### config.mk
export PLATFORM = asap7
export DESIGN_NAME = fetch_sequencer
export DESIGN_NICKNAME = d
export VERILOG_FILES = /design/src/rtl/fetch_sequencer.sv
export SDC_FILE = /design/constraint.sdc
export NUM_CORES = 1
export LEC_CHECK = 0
export BUFFER_PORTS_ARGS = -buffer_cell BUFx2_ASAP7_75t_R
export CAP_MARGIN = 5
export CELL_PAD_IN_SITES_DETAIL_PLACEMENT = 1
export CELL_PAD_IN_SITES_GLOBAL_PLACEMENT = 2
export CORE_ASPECT_RATIO = 2
export CORE_UTILIZATION = 33
export CORNER = BC
export CTS_CLUSTER_SIZE = 12
export DETAILED_ROUTE_END_ITERATION = 10
export GPL_ROUTABILITY_DRIVEN = 0
export PLACE_DENSITY_LB_ADDON = 0.1
export REMOVE_ABC_BUFFERS = 1
export SLEW_MARGIN = 5
export SYNTH_ARGS = -nofsm -noshare
export SYNTH_HDL_FRONTEND = slang
export SYNTH_SLANG_ARGS = --single-unit
### constraint.sdc
# times in ps, capacitances in fF
create_clock -name clock -period 220 [get_ports clock]
set_clock_uncertainty 15 [all_clocks]
set_input_delay 44 -clock clock [delete_from_list [all_inputs] [get_ports clock]]
set_output_delay 44 -clock clock [all_outputs]
set_load 2 [all_outputs]
### src/rtl/fetch_sequencer.sv
// fetch_sequencer: step counter, IR, PC and ADDR for control_unit.
// Define STEP_LIMIT_EN for per-opcode last-step decode; else 8 steps.
module fetch_sequencer #(
    parameter int DATA_W = 16
) (
    input  logic              clock,
    input  logic              resetn,
    input  logic              run,
    input  logic              done,
    input  logic [DATA_W-1:0] din,
    input  logic [DATA_W-1:0] bus,
    input  logic              ir_act,
    input  logic              incr_pc,
    input  logic              pc_load,
    input  logic              addr_act,
    output logic [2:0]        counter,
    output logic [9:0]        ir,
    output logic [DATA_W-1:0] pc,
    output logic [DATA_W-1:0] addr,
    output logic              instr_end
);

    logic [2:0] last_step;

`ifdef STEP_LIMIT_EN
    // Final step of the instruction held in IR, from its opcode
    always_comb begin
        last_step = 3'd0;
        unique case (1'b1)
            !ir[9]:                 last_step = 3'd6;
            (ir[9:7] == 3'b100):    last_step = 3'd2;
            default:                last_step = 3'd0;
        endcase
    end
`else
    // Without opcode decode every instruction runs all eight steps
    always_comb begin
        last_step = 3'd7;
    end
`endif

    // Last step of the current instruction, or an early finish
    always_comb begin
        instr_end = run & (done | (counter == last_step));
    end

    // Step counter restarts after the final step
    always_ff @(posedge clock or negedge resetn) begin
        if (!resetn) begin
            counter <= 3'd0;
        end else if (run) begin
            if (instr_end) begin
                counter <= 3'd0;
            end else begin
                counter <= counter + 3'd1;
            end
        end
    end

    // IR takes the top ten bits of memory data
    always_ff @(posedge clock or negedge resetn) begin
        if (!resetn) begin
            ir <= 10'd0;
        end else if (run && ir_act) begin
            ir <= din[DATA_W-1 -: 10];
        end
    end

    // PC load from bus wins over increment; increment wraps
    always_ff @(posedge clock or negedge resetn) begin
        if (!resetn) begin
            pc <= '0;
        end else if (run) begin
            if (pc_load) begin
                pc <= bus;
            end else if (incr_pc) begin
                pc <= pc + 1'b1;
            end
        end
    end

    // ADDR captures bus directly, never the updated PC
    always_ff @(posedge clock or negedge resetn) begin
        if (!resetn) begin
            addr <= '0;
        end else if (run && addr_act) begin
            addr <= bus;
        end
    end

endmodule

==> qor.yml, run 1 <==
floorplanning:
  die_w_um: 9.34
  fp.dieArea_um2: 156
  initial_core_util_pct: 33.4
  core_region_area_um2: 106
  die_h_um: 16.7
  io_pins: 86
  row_cnt: 54
clock_tree:
  cts_repair_resize_count: 0
  tritoncts_clock_tree: "built"
  clock-sinks: 45
  worst_skew_pair.late_latency_ps: 43
  path_clk_slew_ps: 19
  cts_root_buffer: "BUFx4"
  cts_buffer_depth: 2
  clock_tree.htree_level_count: 2
  tritoncts.num_buffers: 5
place:
  detailed_place_hpwl_um: 660
  dpl_cells: 490
  placed_area_um2: 46.4
  dp_worst_setup_slack_ps: 10.2
  io_buffers: 79
pwr:
  vdd.ir_drop.worst_mv: 4.84
  design_power_total_mw: 0.805
  power_density_nw_per_um2: 16300
  p_leak_nw: 21.3
sta:
  timing.final.hold_violations: 0
  tightestPinTransition_ps: 77.2
  final_critical_path_setup_slack_ps: 6.47
  setup_violation_total_in_the_final_timing_report: 0
  timing.final.crit_share_pct: 97.1
  finalWorstPathRequiredPeriod_ps: 214
  drv_slew: 0
  worst_slew_margin_relative_to_its_limit_pct: 75.9
  fmaxAchievable_mhz: 4680
  rsz0062_at_grt: "no"
synth:
  synth-seq-area-share_pct: 48.0
  synth_top_area_cell: "DFFASRHQNx1"
  synthDominantCellAreaShare_pct: 48.0
  yosys_warning_total: 1
  synth_area_um2: 35.5
  synth.area.top_cells: "DFFASRHQNx1 48%, AO21x1 11%, NOR2x1 7.4%"
  avgSynthCellArea_um2: 0.137
  synth_cell_type_count: 32
  register_bit_total_from_synthesis: 45
  synth_cells: 259
final_layout:
  layoutNonFillerInstCount: 525
  final_std_cell_area_no_fill_um2: 49.3
  flow.area_growth_from_synthesis_pct: 38.7
  antenna_cells_inserted: 0
  finalNetCount: 457
  final.fill_count: 775
  post-route-util_pct: 46.3
  final-seq-area_um2: 17.1
  fraction_of_layout_cells_with_a_size_suffix_above_1_pct: 35.7
  multiInputGateArea_um2: 15.0
critical_path:
  rrSetupSlack_ps: 9
  critical_path.n_buffers_inverters: 1
  cp_cell_sequence: "NOR2x1 > AO21x1 > AND2x2 > BUFx2"
  timing.critical_path.to_type: "output port"
  start_kind: "flip-flop"
  timing.critical_path.slowest_stage_cell: "DFFASRHQNx1"
  timing_worst_setup_path_type: "flip-flop to output port"
  arrival_ps: 155
  critical_path.top_delay_family: "flip-flops"
  slowest_delay_ps: 50
  critPathRequiredTime_ps: 161
  crit_fanout: 3
hold_path:
  hp-class: "input pin to asynchronous set/reset pin"
routing:
  drc: 0
  wl_m3_um: 456
  dr.pass1.iters: 3
  final_routed_wire_length_divided_by_cell_count_um: 1.63
  postRouteWirelength_um: 857
  m4_length_um: 58
  routed_length_on_m2_um: 301
  vias: 2926
  vias_per_cell: 5.57
  antenna_violating_nets_post_route: 0
  initialDrtViolationCount: 49
global_routing:
  grt_start_max_net_pins: 27
  globalRoute.totalOverflow: 0
  first_global_vias: 3000
  grt_use_total_pct: 6.98
  grt_first_pass_wirelength_mm: 1.40
flow_run:
  cap_violations: 0
status:
  run_status: "completed"
-- state kept, by name, summed over array words and instances (netlist names) --
signal   cells
ir          10
pc          16
addr        16
counter      3
-- cell usage in the layout (no fill, tap or decap) --
cell type      n
AND3x1         7
NAND2x1        2
OA211x2        5
BUFx6f         2
OR3x1         11
NOR2x1        30
AO221x2        1
BUFx2        107
BUFx8          1
INVx1         49
AO21x1        43
AND4x1         4
OR4x1          2
OR2x2          2
AOI21x1        1
OAI22x1        2
OA21x2         3
AO32x1         3
NOR3x1         2
BUFx3         13
OR4x2          1
XNOR2x1        2
BUFx4          5
AND2x2         7
OR5x1          4
TIEHIx1       45
AOI211x1       2
AOI22x1        2
OAI21x1        5
AO22x1         6
AO221x1        1
DFFASRHQNx1   45
OR3x4          2
-- cell type report --
type / count / share of cell area, %
Clock buffer: 7 / 1.54
Inverter: 49 / 4.35
Multi-Input combinational cell: 150 / 30.5
Sequential cell: 45 / 34.6
Tap cell: 108 / 6.39
Tie cell: 45 / 4.00
Timing Repair Buffer: 121 / 18.6
-- per-stage QoR --
stage               hold slack (ps)  TNS [ps]
global route                   2.75         0
floorplan                      12.1     -4.39
CTS                            4.48         0
finish                         2.54         0
global placement               36.2         0
detailed placement             35.8         0
-- power breakdown --
group	total (mW)	internal (mW)	switching, mW
Sequential	0.345	0.304	0.0407
Combinational	0.284	0.141	0.143
Clock	0.177	0.0810	0.0956
Total	0.805	0.526	0.280
-- layer usage --
layer / up-vias / part of all wire, % / global-route usage [%]
M5: 0 / 4.8 / 2.79
M3: 146 / 53 / 15.0
M7: - / 0 / 0
M4: 48 / 6.8 / 2.24
M2: 1605 / 35 / 13.9
M1: 1127 / - / -
M6: 0 / 0 / 0
-- cells by family after synthesis --
| family | count (synthesis) | share of synthesized area, % |
|---|---|---|
| AOI/OAI and AO/OA | 74 | 21.8 |
| other | 1 | 0.123 |
| and+or+nand+nor | 74 | 19.5 |
| buffers and inverters | 63 | 9.56 |
| xor gates and xnor gates | 2 | 0.985 |
| DFF | 45 | 48.0 |
-- timing repair --
| action | CTS | global route |
|---|---|---|
| hold buffers | 27 | 0 |
| setup buffers | 1 | 0 |
| hold endpoints to repair | 46 | 0 |
| endpoints found under the setup margin | 1 | 0 |
-- worst paths after layout --
check,from,endpoint,cells past startpoint
min in group clock,done,counter[2]$_DFFE_PN0P_,3
worst max-delay path,counter[1]$_DFFE_PN0P_,instr_end,4
worst min register to register,pc[4]$_DFFE_PN0P_,pc[4]$_DFFE_PN0P_,2
max in group asynchronous,resetn,addr[3]$_DFFE_PN0P_,3
worst max register to register,pc[3]$_DFFE_PN0P_,pc[10]$_DFFE_PN0P_,5
worst min-delay path,resetn,addr[4]$_DFFE_PN0P_,2
-- synthesized netlist by cell type, drive strengths merged --
cell type  count
OA211          5
OR5            4
OAI22          2
BUF           14
AO32           3
DFFASRHQN     45
AOI22          2
AO221          2
AND2           7
AND3           7
AOI21          1
NOR3           2
TIEHI          1
AOI211         2
INV           49
OR3           13
AND4           4
OA21           3
OR4            3
NAND2          2
AO22           6
XNOR2          2
OR2            2
AO21          43
OAI21          5
NOR2          30
No activity file was read; power rests on OpenSTA's default activity.
==> run 2, diff against run 1 <==
==> constraint.sdc (replaced) <==
# times in ps, capacitances in fF
create_clock -name clock -period 220 [get_ports clock]
set_clock_uncertainty 15 [all_clocks]
set_input_delay 33 -clock clock [delete_from_list [all_inputs] [get_ports clock]]
set_output_delay 33 -clock clock [all_outputs]
set_load 2 [all_outputs]
==> run 2 against run 1 <==
  * The run now ends with hold timing unresolved
  * Hold slack got worse by 3.4 ps
  * First-iteration DRC count down 8.2%
  * Design area up 3.9%
  * Global-route usage increased by 0.32 points
  * Largest power group unchanged
==> qor.yml, run 2 (synthesis results as in run 1) <==
status:
  run_status: "complete, but fails checks"
  failed_checks: "hold timing"
final_layout:
  most_frequent_standard_cell_in_the_layout_excluding_fill_and_tap_cells: "BUFx2"
  layout_top_registers: "addr x16, pc x16, ir x10"
  post-route-util_pct: 48.2  # +1.8 points
  flow.area_growth_from_synthesis_pct: 44.1
  finalNetCount: 481  # +5.3%
  final.fill_count: 802  # +3.5%
  antenna_cells_inserted: 0  # unchanged
  fraction_of_layout_cells_with_a_size_suffix_above_1_pct: 39.4  # +3.6 points
  most_frequent_cells_in_the_layout: "132 x BUFx2, 49 x INVx1, 45 x DFFASRHQNx1, 45 x TIEHIx1, 43 x AO21x1"
clock_tree:
  worst_skew_pair.late_latency_ps: 43  # about the same
  path_clk_slew_ps: 20  # about the same
  cts_buffer_depth: 2  # unchanged
  clock_tree.htree_level_count: 2  # unchanged
  cts_root_buffer: "BUFx4"
  cts_repair_resize_count: 0  # unchanged
  clock-sinks: 45  # unchanged
  tritoncts_clock_tree: "built"
  cts.repair_timing.setup_buffer_count: 0  # -1
  tritoncts.num_buffers: 5  # unchanged
sta:
  rsz0062_at_grt: "no"
  setup_violation_total_in_the_final_timing_report: 0  # unchanged
  worst_slew_margin_relative_to_its_limit_pct: 51.8  # -24 points
  finalSetupTns_ps: 0  # unchanged
  tightestPinTransition_ps: 154  # +77.1 ps
  timing.final.crit_share_pct: 97.2  # +0.12 points
  timing.final.hold_violations: 4  # +4
  finalWorstPathRequiredPeriod_ps: 214  # +0.254 ps
  drv_slew: 0  # unchanged
  fmaxAchievable_mhz: 4680  # -0.12%
  final.hold.worst_slack_ps: -0.828  # -3.37 ps
floorplanning:
  fp.dieArea_um2: 156  # unchanged
  io_pins: 86  # unchanged
  die_h_um: 16.7  # unchanged
  core_region_area_um2: 106  # unchanged
  row_cnt: 54  # unchanged
  initial_core_util_pct: 33.4  # unchanged
  die_w_um: 9.34  # unchanged
routing:
  initialDrtViolationCount: 45  # -8.2%
  final_routed_wire_length_divided_by_cell_count_um: 1.63  # about the same
  vias_per_cell: 5.49  # -1.4%
  antenna_violating_nets_post_route: 0  # unchanged
  dr.pass1.iters: 3  # unchanged
  drc: 0  # unchanged
  postRouteWirelength_um: 897  # +4.7%
  vias: 3022  # +3.3%
pwr:
  sequential_share_of_power_pct: 40.0  # -2.8 points
  clkPwrFrac_pct: 26.2  # +4.3 points
  swShare_pct: 33.3  # -1.4 points
  power.internal_mw: 0.576  # +9.6%
  netSwitchingPower_mw: 0.288  # +3.0%
  power_density_nw_per_um2: 16900  # +3.3%
  vdd.ir_drop.worst_mv: 3.67  # -24%
  power.share.combinational_pct: 33.8  # -1.5 points
  p_leak_nw: 22.4  # +5.1%
critical_path:
  timing_worst_setup_path_type: "flip-flop to flip-flop"
  arrival_ps: 239  # +84 ps
  crit_fanout: 6  # +3
  cp_cell_sequence: "OR5x1 > OR3x4 > OR4x1 > OA211x2"
  worst_r2r_startpoint: "pc[3]$_DFFE_PN0P_"
  critPathRequiredTime_ps: 245  # +84 ps
  slowest_delay_ps: 51  # about the same
  worstRegToRegCells: 4  # -1
  timing.critical_path.slowest_stage_cell: "DFFASRHQNx1"
  crit_start: "pc[3]$_DFFE_PN0P_"
  timing.critical_path.to_type: "flip-flop"
  start_kind: "flip-flop"
place:
  detailed_place_hpwl_um: 652  # -1.2%
  io_buffers: 79  # unchanged
global_routing:
  globalRoute.totalOverflow: 0  # unchanged
  first_global_vias: 3213  # +7.1%
  grt_first_pass_wirelength_mm: 1.46  # +4.4%
  grt_use_total_pct: 7.30  # +0.32 points
  grt_start_max_net_pins: 46  # +70%
flow_run:
  cap_violations: 0  # unchanged
hold_path:
  hp-class: "input pin to asynchronous set/reset pin"
## run 2: changes by cell type in the layout (fill, tap and decap cells not counted), sizes merged
| cell | previous run | this run |
|---|---|---|
| BUF | 128 | 153 |
## run 2: layout make-up
| type | instances | area (µm²) | share of cell area (%) |
|---|---|---|---|
| Sequential cell | 45 | 17.1 | 33.3 |
| Inverter | 49 | 2.14 | 4.19 |
| Tie cell | 45 | 1.97 | 3.85 |
| Tap cell | 108 | 3.15 | 6.15 |
| Timing Repair Buffer | 145 | 10.8 | 21.0 |
| Clock buffer | 8 | 1.09 | 2.14 |
| Multi-Input combinational cell | 150 | 15.0 | 29.3 |
## run 2: stage by stage
step | instances | setup WS, ps | instance area (µm²) | power [mW] | hold WS (ps)
CTS | 549 | 6.35 | 51.1 | 0.869 | 0.0299
floorplan | 289 | -4.39 | 36.2 | 0.513 | 1.10
global placement | 489 | 12.4 | 46.2 | 0.622 | 33.0
detailed placement | 489 | 9.49 | 46.2 | 0.626 | 33.1
finish | 550 | 6.22 | 51.2 | 0.864 | -0.828
global route | 550 | 2.57 | 51.2 | 0.893 | 0.428
## run 2: power by group through the flow
stage	sequential [mW]	clock [mW]	combinational (mW)
after floorplan	0.351	0	0.162
after global placement	0.351	0	0.271
after detailed placement	0.352	0	0.273
after CTS	0.346	0.229	0.294
after global routing	0.349	0.236	0.308
final	0.345	0.226	0.292
## run 2: critical path, delay by kind of cell (launching register included)
| family | cells | cell delay (ps) |
|---|---|---|
| flops | 1 | 51 |
| simple gates | 3 | 116 |
| compound gates | 1 | 26 |
## run 2: path summary, 6_finish.rpt
| kind | to | slack [ps] |
|---|---|---|
| max reg2reg | pc[8]$_DFFE_PN0P_ | 6 |
| max in group asynchronous | ir[2]$_DFFE_PN0P_ | 158 |
| min reg2reg | pc[4]$_DFFE_PN0P_ | 37 |
| min in group clock | pc[11]$_DFFE_PN0P_ | 6 |
| max | pc[8]$_DFFE_PN0P_ | 6 |
| min | addr[4]$_DFFE_PN0P_ | -0.8 |
## run 2: metal layers
layer | track usage, % | wire length (µm) | up-vias
M4 | 2.39 | 60 | 48
M7 | 0 | 0 | -
M3 | 16.8 | 484 | 152
M6 | 0 | 0 | 0
M2 | 13.4 | 313 | 1645
M5 | 2.66 | 38 | 0
M1 | - | - | 1177
## run 2: timing repair
| action | 4_1_cts | 5_1_grt |
|---|---|---|
| hold endpoints to repair | 34 | 1 |
| hold buffers | 52 | 1 |
| setup endpoints to repair | 0 | 0 |
==> run 3, diff against run 2 <==
Clock period 220 ps to 210 ps, I/O delays scaled along.
==> run 3 against run 2 <==
  * The run now ends clean
  * Via count grew 2.2%
  * Die area is the same
  * Non-clock buffer count grew 8
  * Utilization grew 0.56 points
  * Sequential share of layout area shrank 0.38 points
  * Combinational power grew 9.9%
  * Routed wire length grew 2.3%
  * Fmax grew 2.7%
  * Sequential power grew 3%
  * Largest power group unchanged
==> qor.yml, run 3 (synthesis results as in run 1) <==
routing:
  final_routed_wire_length_divided_by_cell_count_um: 1.65  # +0.87%
  drc: 0  # unchanged
  m4_length_um: 63  # +5.0%
  antenna_violating_nets_post_route: 0  # unchanged
  dr.pass1.iters: 3  # unchanged
  routed_length_on_m2_um: 312  # -0.32%
  vias: 3089  # +2.2%
  vias_per_cell: 5.54  # +0.75%
  wl_m3_um: 500  # +3.3%
  initialDrtViolationCount: 32  # -29%
  postRouteWirelength_um: 918  # +2.3%
final_layout:
  final-seq-area_um2: 17.1  # unchanged
  post-route-util_pct: 48.7  # +0.56 points
  layoutNonFillerInstCount: 558  # +1.5%
  most_frequent_standard_cell_in_the_layout_excluding_fill_and_tap_cells: "BUFx2"
  finalNetCount: 489  # +1.7%
  antenna_cells_inserted: 0  # unchanged
  multiInputGateArea_um2: 15.0  # unchanged
  final.fill_count: 789  # -1.6%
  most_frequent_cells_in_the_layout: "136 x BUFx2, 49 x INVx1, 45 x DFFASRHQNx1, 45 x TIEHIx1, 43 x AO21x1"
  layout_top_registers: "addr x16, pc x16, ir x10"
  fraction_of_layout_cells_with_a_size_suffix_above_1_pct: 40.4  # +1.1 points
  flow.area_growth_from_synthesis_pct: 45.8
  final_std_cell_area_no_fill_um2: 51.8  # +1.2%
floorplanning:
  core_region_area_um2: 106  # unchanged
  initial_core_util_pct: 33.4  # unchanged
  row_cnt: 54  # unchanged
  fp.dieArea_um2: 156  # unchanged
  die_w_um: 9.34  # unchanged
  die_h_um: 16.7  # unchanged
  io_pins: 86  # unchanged
clock_tree:
  cts_buffer_depth: 2  # unchanged
  cts_repair_resize_count: 0  # unchanged
  worst_skew_pair.late_latency_ps: 44  # about the same
  clock_tree.htree_level_count: 2  # unchanged
  cts_root_buffer: "BUFx4"
  clock-sinks: 45  # unchanged
  path_clk_slew_ps: 21  # +2 ps
  tritoncts.num_buffers: 5  # unchanged
  tritoncts_clock_tree: "built"
place:
  dpl_cells: 491  # +0.41%
  io_buffers: 79  # unchanged
  detailed_place_hpwl_um: 663  # +1.7%
  dp_worst_setup_slack_ps: 0.705  # -8.79 ps
  placed_area_um2: 46.5  # +0.63%
sta:
  fmaxAchievable_mhz: 4800  # +2.7%
  drv_slew: 0  # unchanged
  finalSetupTns_ps: 0  # unchanged
  final.hold.worst_slack_ps: 2.82  # +3.65 ps
  tightestPinTransition_ps: 74.2  # -80.1 ps
  timing.final.hold_violations: 0  # -4
  worst_slew_margin_relative_to_its_limit_pct: 76.8  # +25 points
  rsz0062_at_grt: "yes"
  final_critical_path_setup_slack_ps: 1.87  # -4.35 ps
  finalWorstPathRequiredPeriod_ps: 208  # -5.65 ps
  setup_violation_total_in_the_final_timing_report: 0  # unchanged
  timing.final.crit_share_pct: 99.1  # +1.9 points
critical_path:
  rrSetupSlack_ps: 2  # -4 ps
  critPathRequiredTime_ps: 235  # -10 ps
  worstRegToRegCells: 4  # unchanged
  arrival_ps: 233  # -6 ps
  timing.critical_path.to_type: "flip-flop"
  timing_worst_setup_path_type: "flip-flop to flip-flop"
  worstReg2RegEnd: "pc[8]$_DFFE_PN0P_"
  crit_start: "pc[3]$_DFFE_PN0P_"
  start_kind: "flip-flop"
  worst_r2r_startpoint: "pc[3]$_DFFE_PN0P_"
  worst_setup_path_endpoint: "pc[8]$_DFFE_PN0P_"
  crit_fanout: 6  # unchanged
pwr:
  sequential_share_of_power_pct: 40.1  # about the same
  clkPwrFrac_pct: 23.9  # -2.3 points
  vdd.ir_drop.worst_mv: 3.58  # -2.6%
  netSwitchingPower_mw: 0.316  # +9.7%
  power.internal_mw: 0.576  # about the same
  design_power_total_mw: 0.892  # +3.2%
  power.share.combinational_pct: 36.0  # +2.2 points
  p_leak_nw: 22.9  # +2.3%
  swShare_pct: 35.4  # +2.1 points
  power_density_nw_per_um2: 17200  # +2.0%
status:
  run_status: "completed"
global_routing:
  grt_first_pass_wirelength_mm: 1.49  # +1.6%
  grt_use_total_pct: 7.44  # +0.14 points
  grt_start_max_net_pins: 27  # -41%
  first_global_vias: 3283  # +2.2%
  globalRoute.totalOverflow: 0  # unchanged
flow_run:
  cap_violations: 0  # unchanged
hold_path:
  hp-class: "input pin to flip-flop"
run 3: changes by cell type in the layout (fill, tap and decap cells not counted):
cell    change
BUFx8       -2
INVx5       +1
BUFx2       +4
BUFx3       +2
BUFx6f      +2
INVx4       +1
run 3: worst max-delay path: stages, from the launching register on:
cell and delay, ps:
DFFASRHQNx1 51, OR5x1 42, OR3x4 42, OR4x1 27, OA211x2 25
run 3: area by class of cell:
| class | instances | area share [%] |
|---|---|---|
| inverter | 49 | 4.14 |
| clock buffer | 6 | 1.44 |
| timing repair buffer | 153 | 22.2 |
| tap | 108 | 6.08 |
| sequential | 45 | 32.9 |
| multi-input combinational | 150 | 29.0 |
| clock inverter | 2 | 0.366 |
| tie | 45 | 3.80 |
run 3: worst min-delay path by stage:
stage | start | endpoint | slack [ps] | cells past startpoint
floorplan | resetn | addr[0]$_DFFE_PN0P_ | -0.4 | 0
finish | run | counter[2]$_DFFE_PN0P_ | 3 | 3
CTS | run | counter[2]$_DFFE_PN0P_ | 1 | 3
detailed placement | resetn | addr[5]$_DFFE_PN0P_ | 28 | 1
global placement | resetn | addr[5]$_DFFE_PN0P_ | 27 | 1
global route | run | counter[2]$_DFFE_PN0P_ | 1 | 3
run 3: routing by layer:
metal	vias to the layer above	GRT usage [%]	share of wire, %
M3	151	17.1	54
M4	51	2.50	6.9
M6	0	0	0
M2	1694	13.5	34
M1	1193	-	-
M5	0	2.84	4.6
M7	-	0	0
run 3: what timing repair did:
action                                  CTS  global route
endpoints found under the setup margin    3             2
pin swaps                                 1             0
hold buffers                             57             0
setup buffers                             2             0
hold endpoints to repair                 58             0
run 3: power by group through the flow:
| stage | sequential [mW] | combinational [mW] | clock, mW |
|---|---|---|---|
| floorplan | 0.368 | 0.170 | 0 |
| global placement | 0.365 | 0.291 | 0 |
| detailed placement | 0.366 | 0.294 | 0 |
| CTS | 0.358 | 0.323 | 0.219 |
| global route | 0.361 | 0.339 | 0.226 |
| finish | 0.357 | 0.321 | 0.214 |
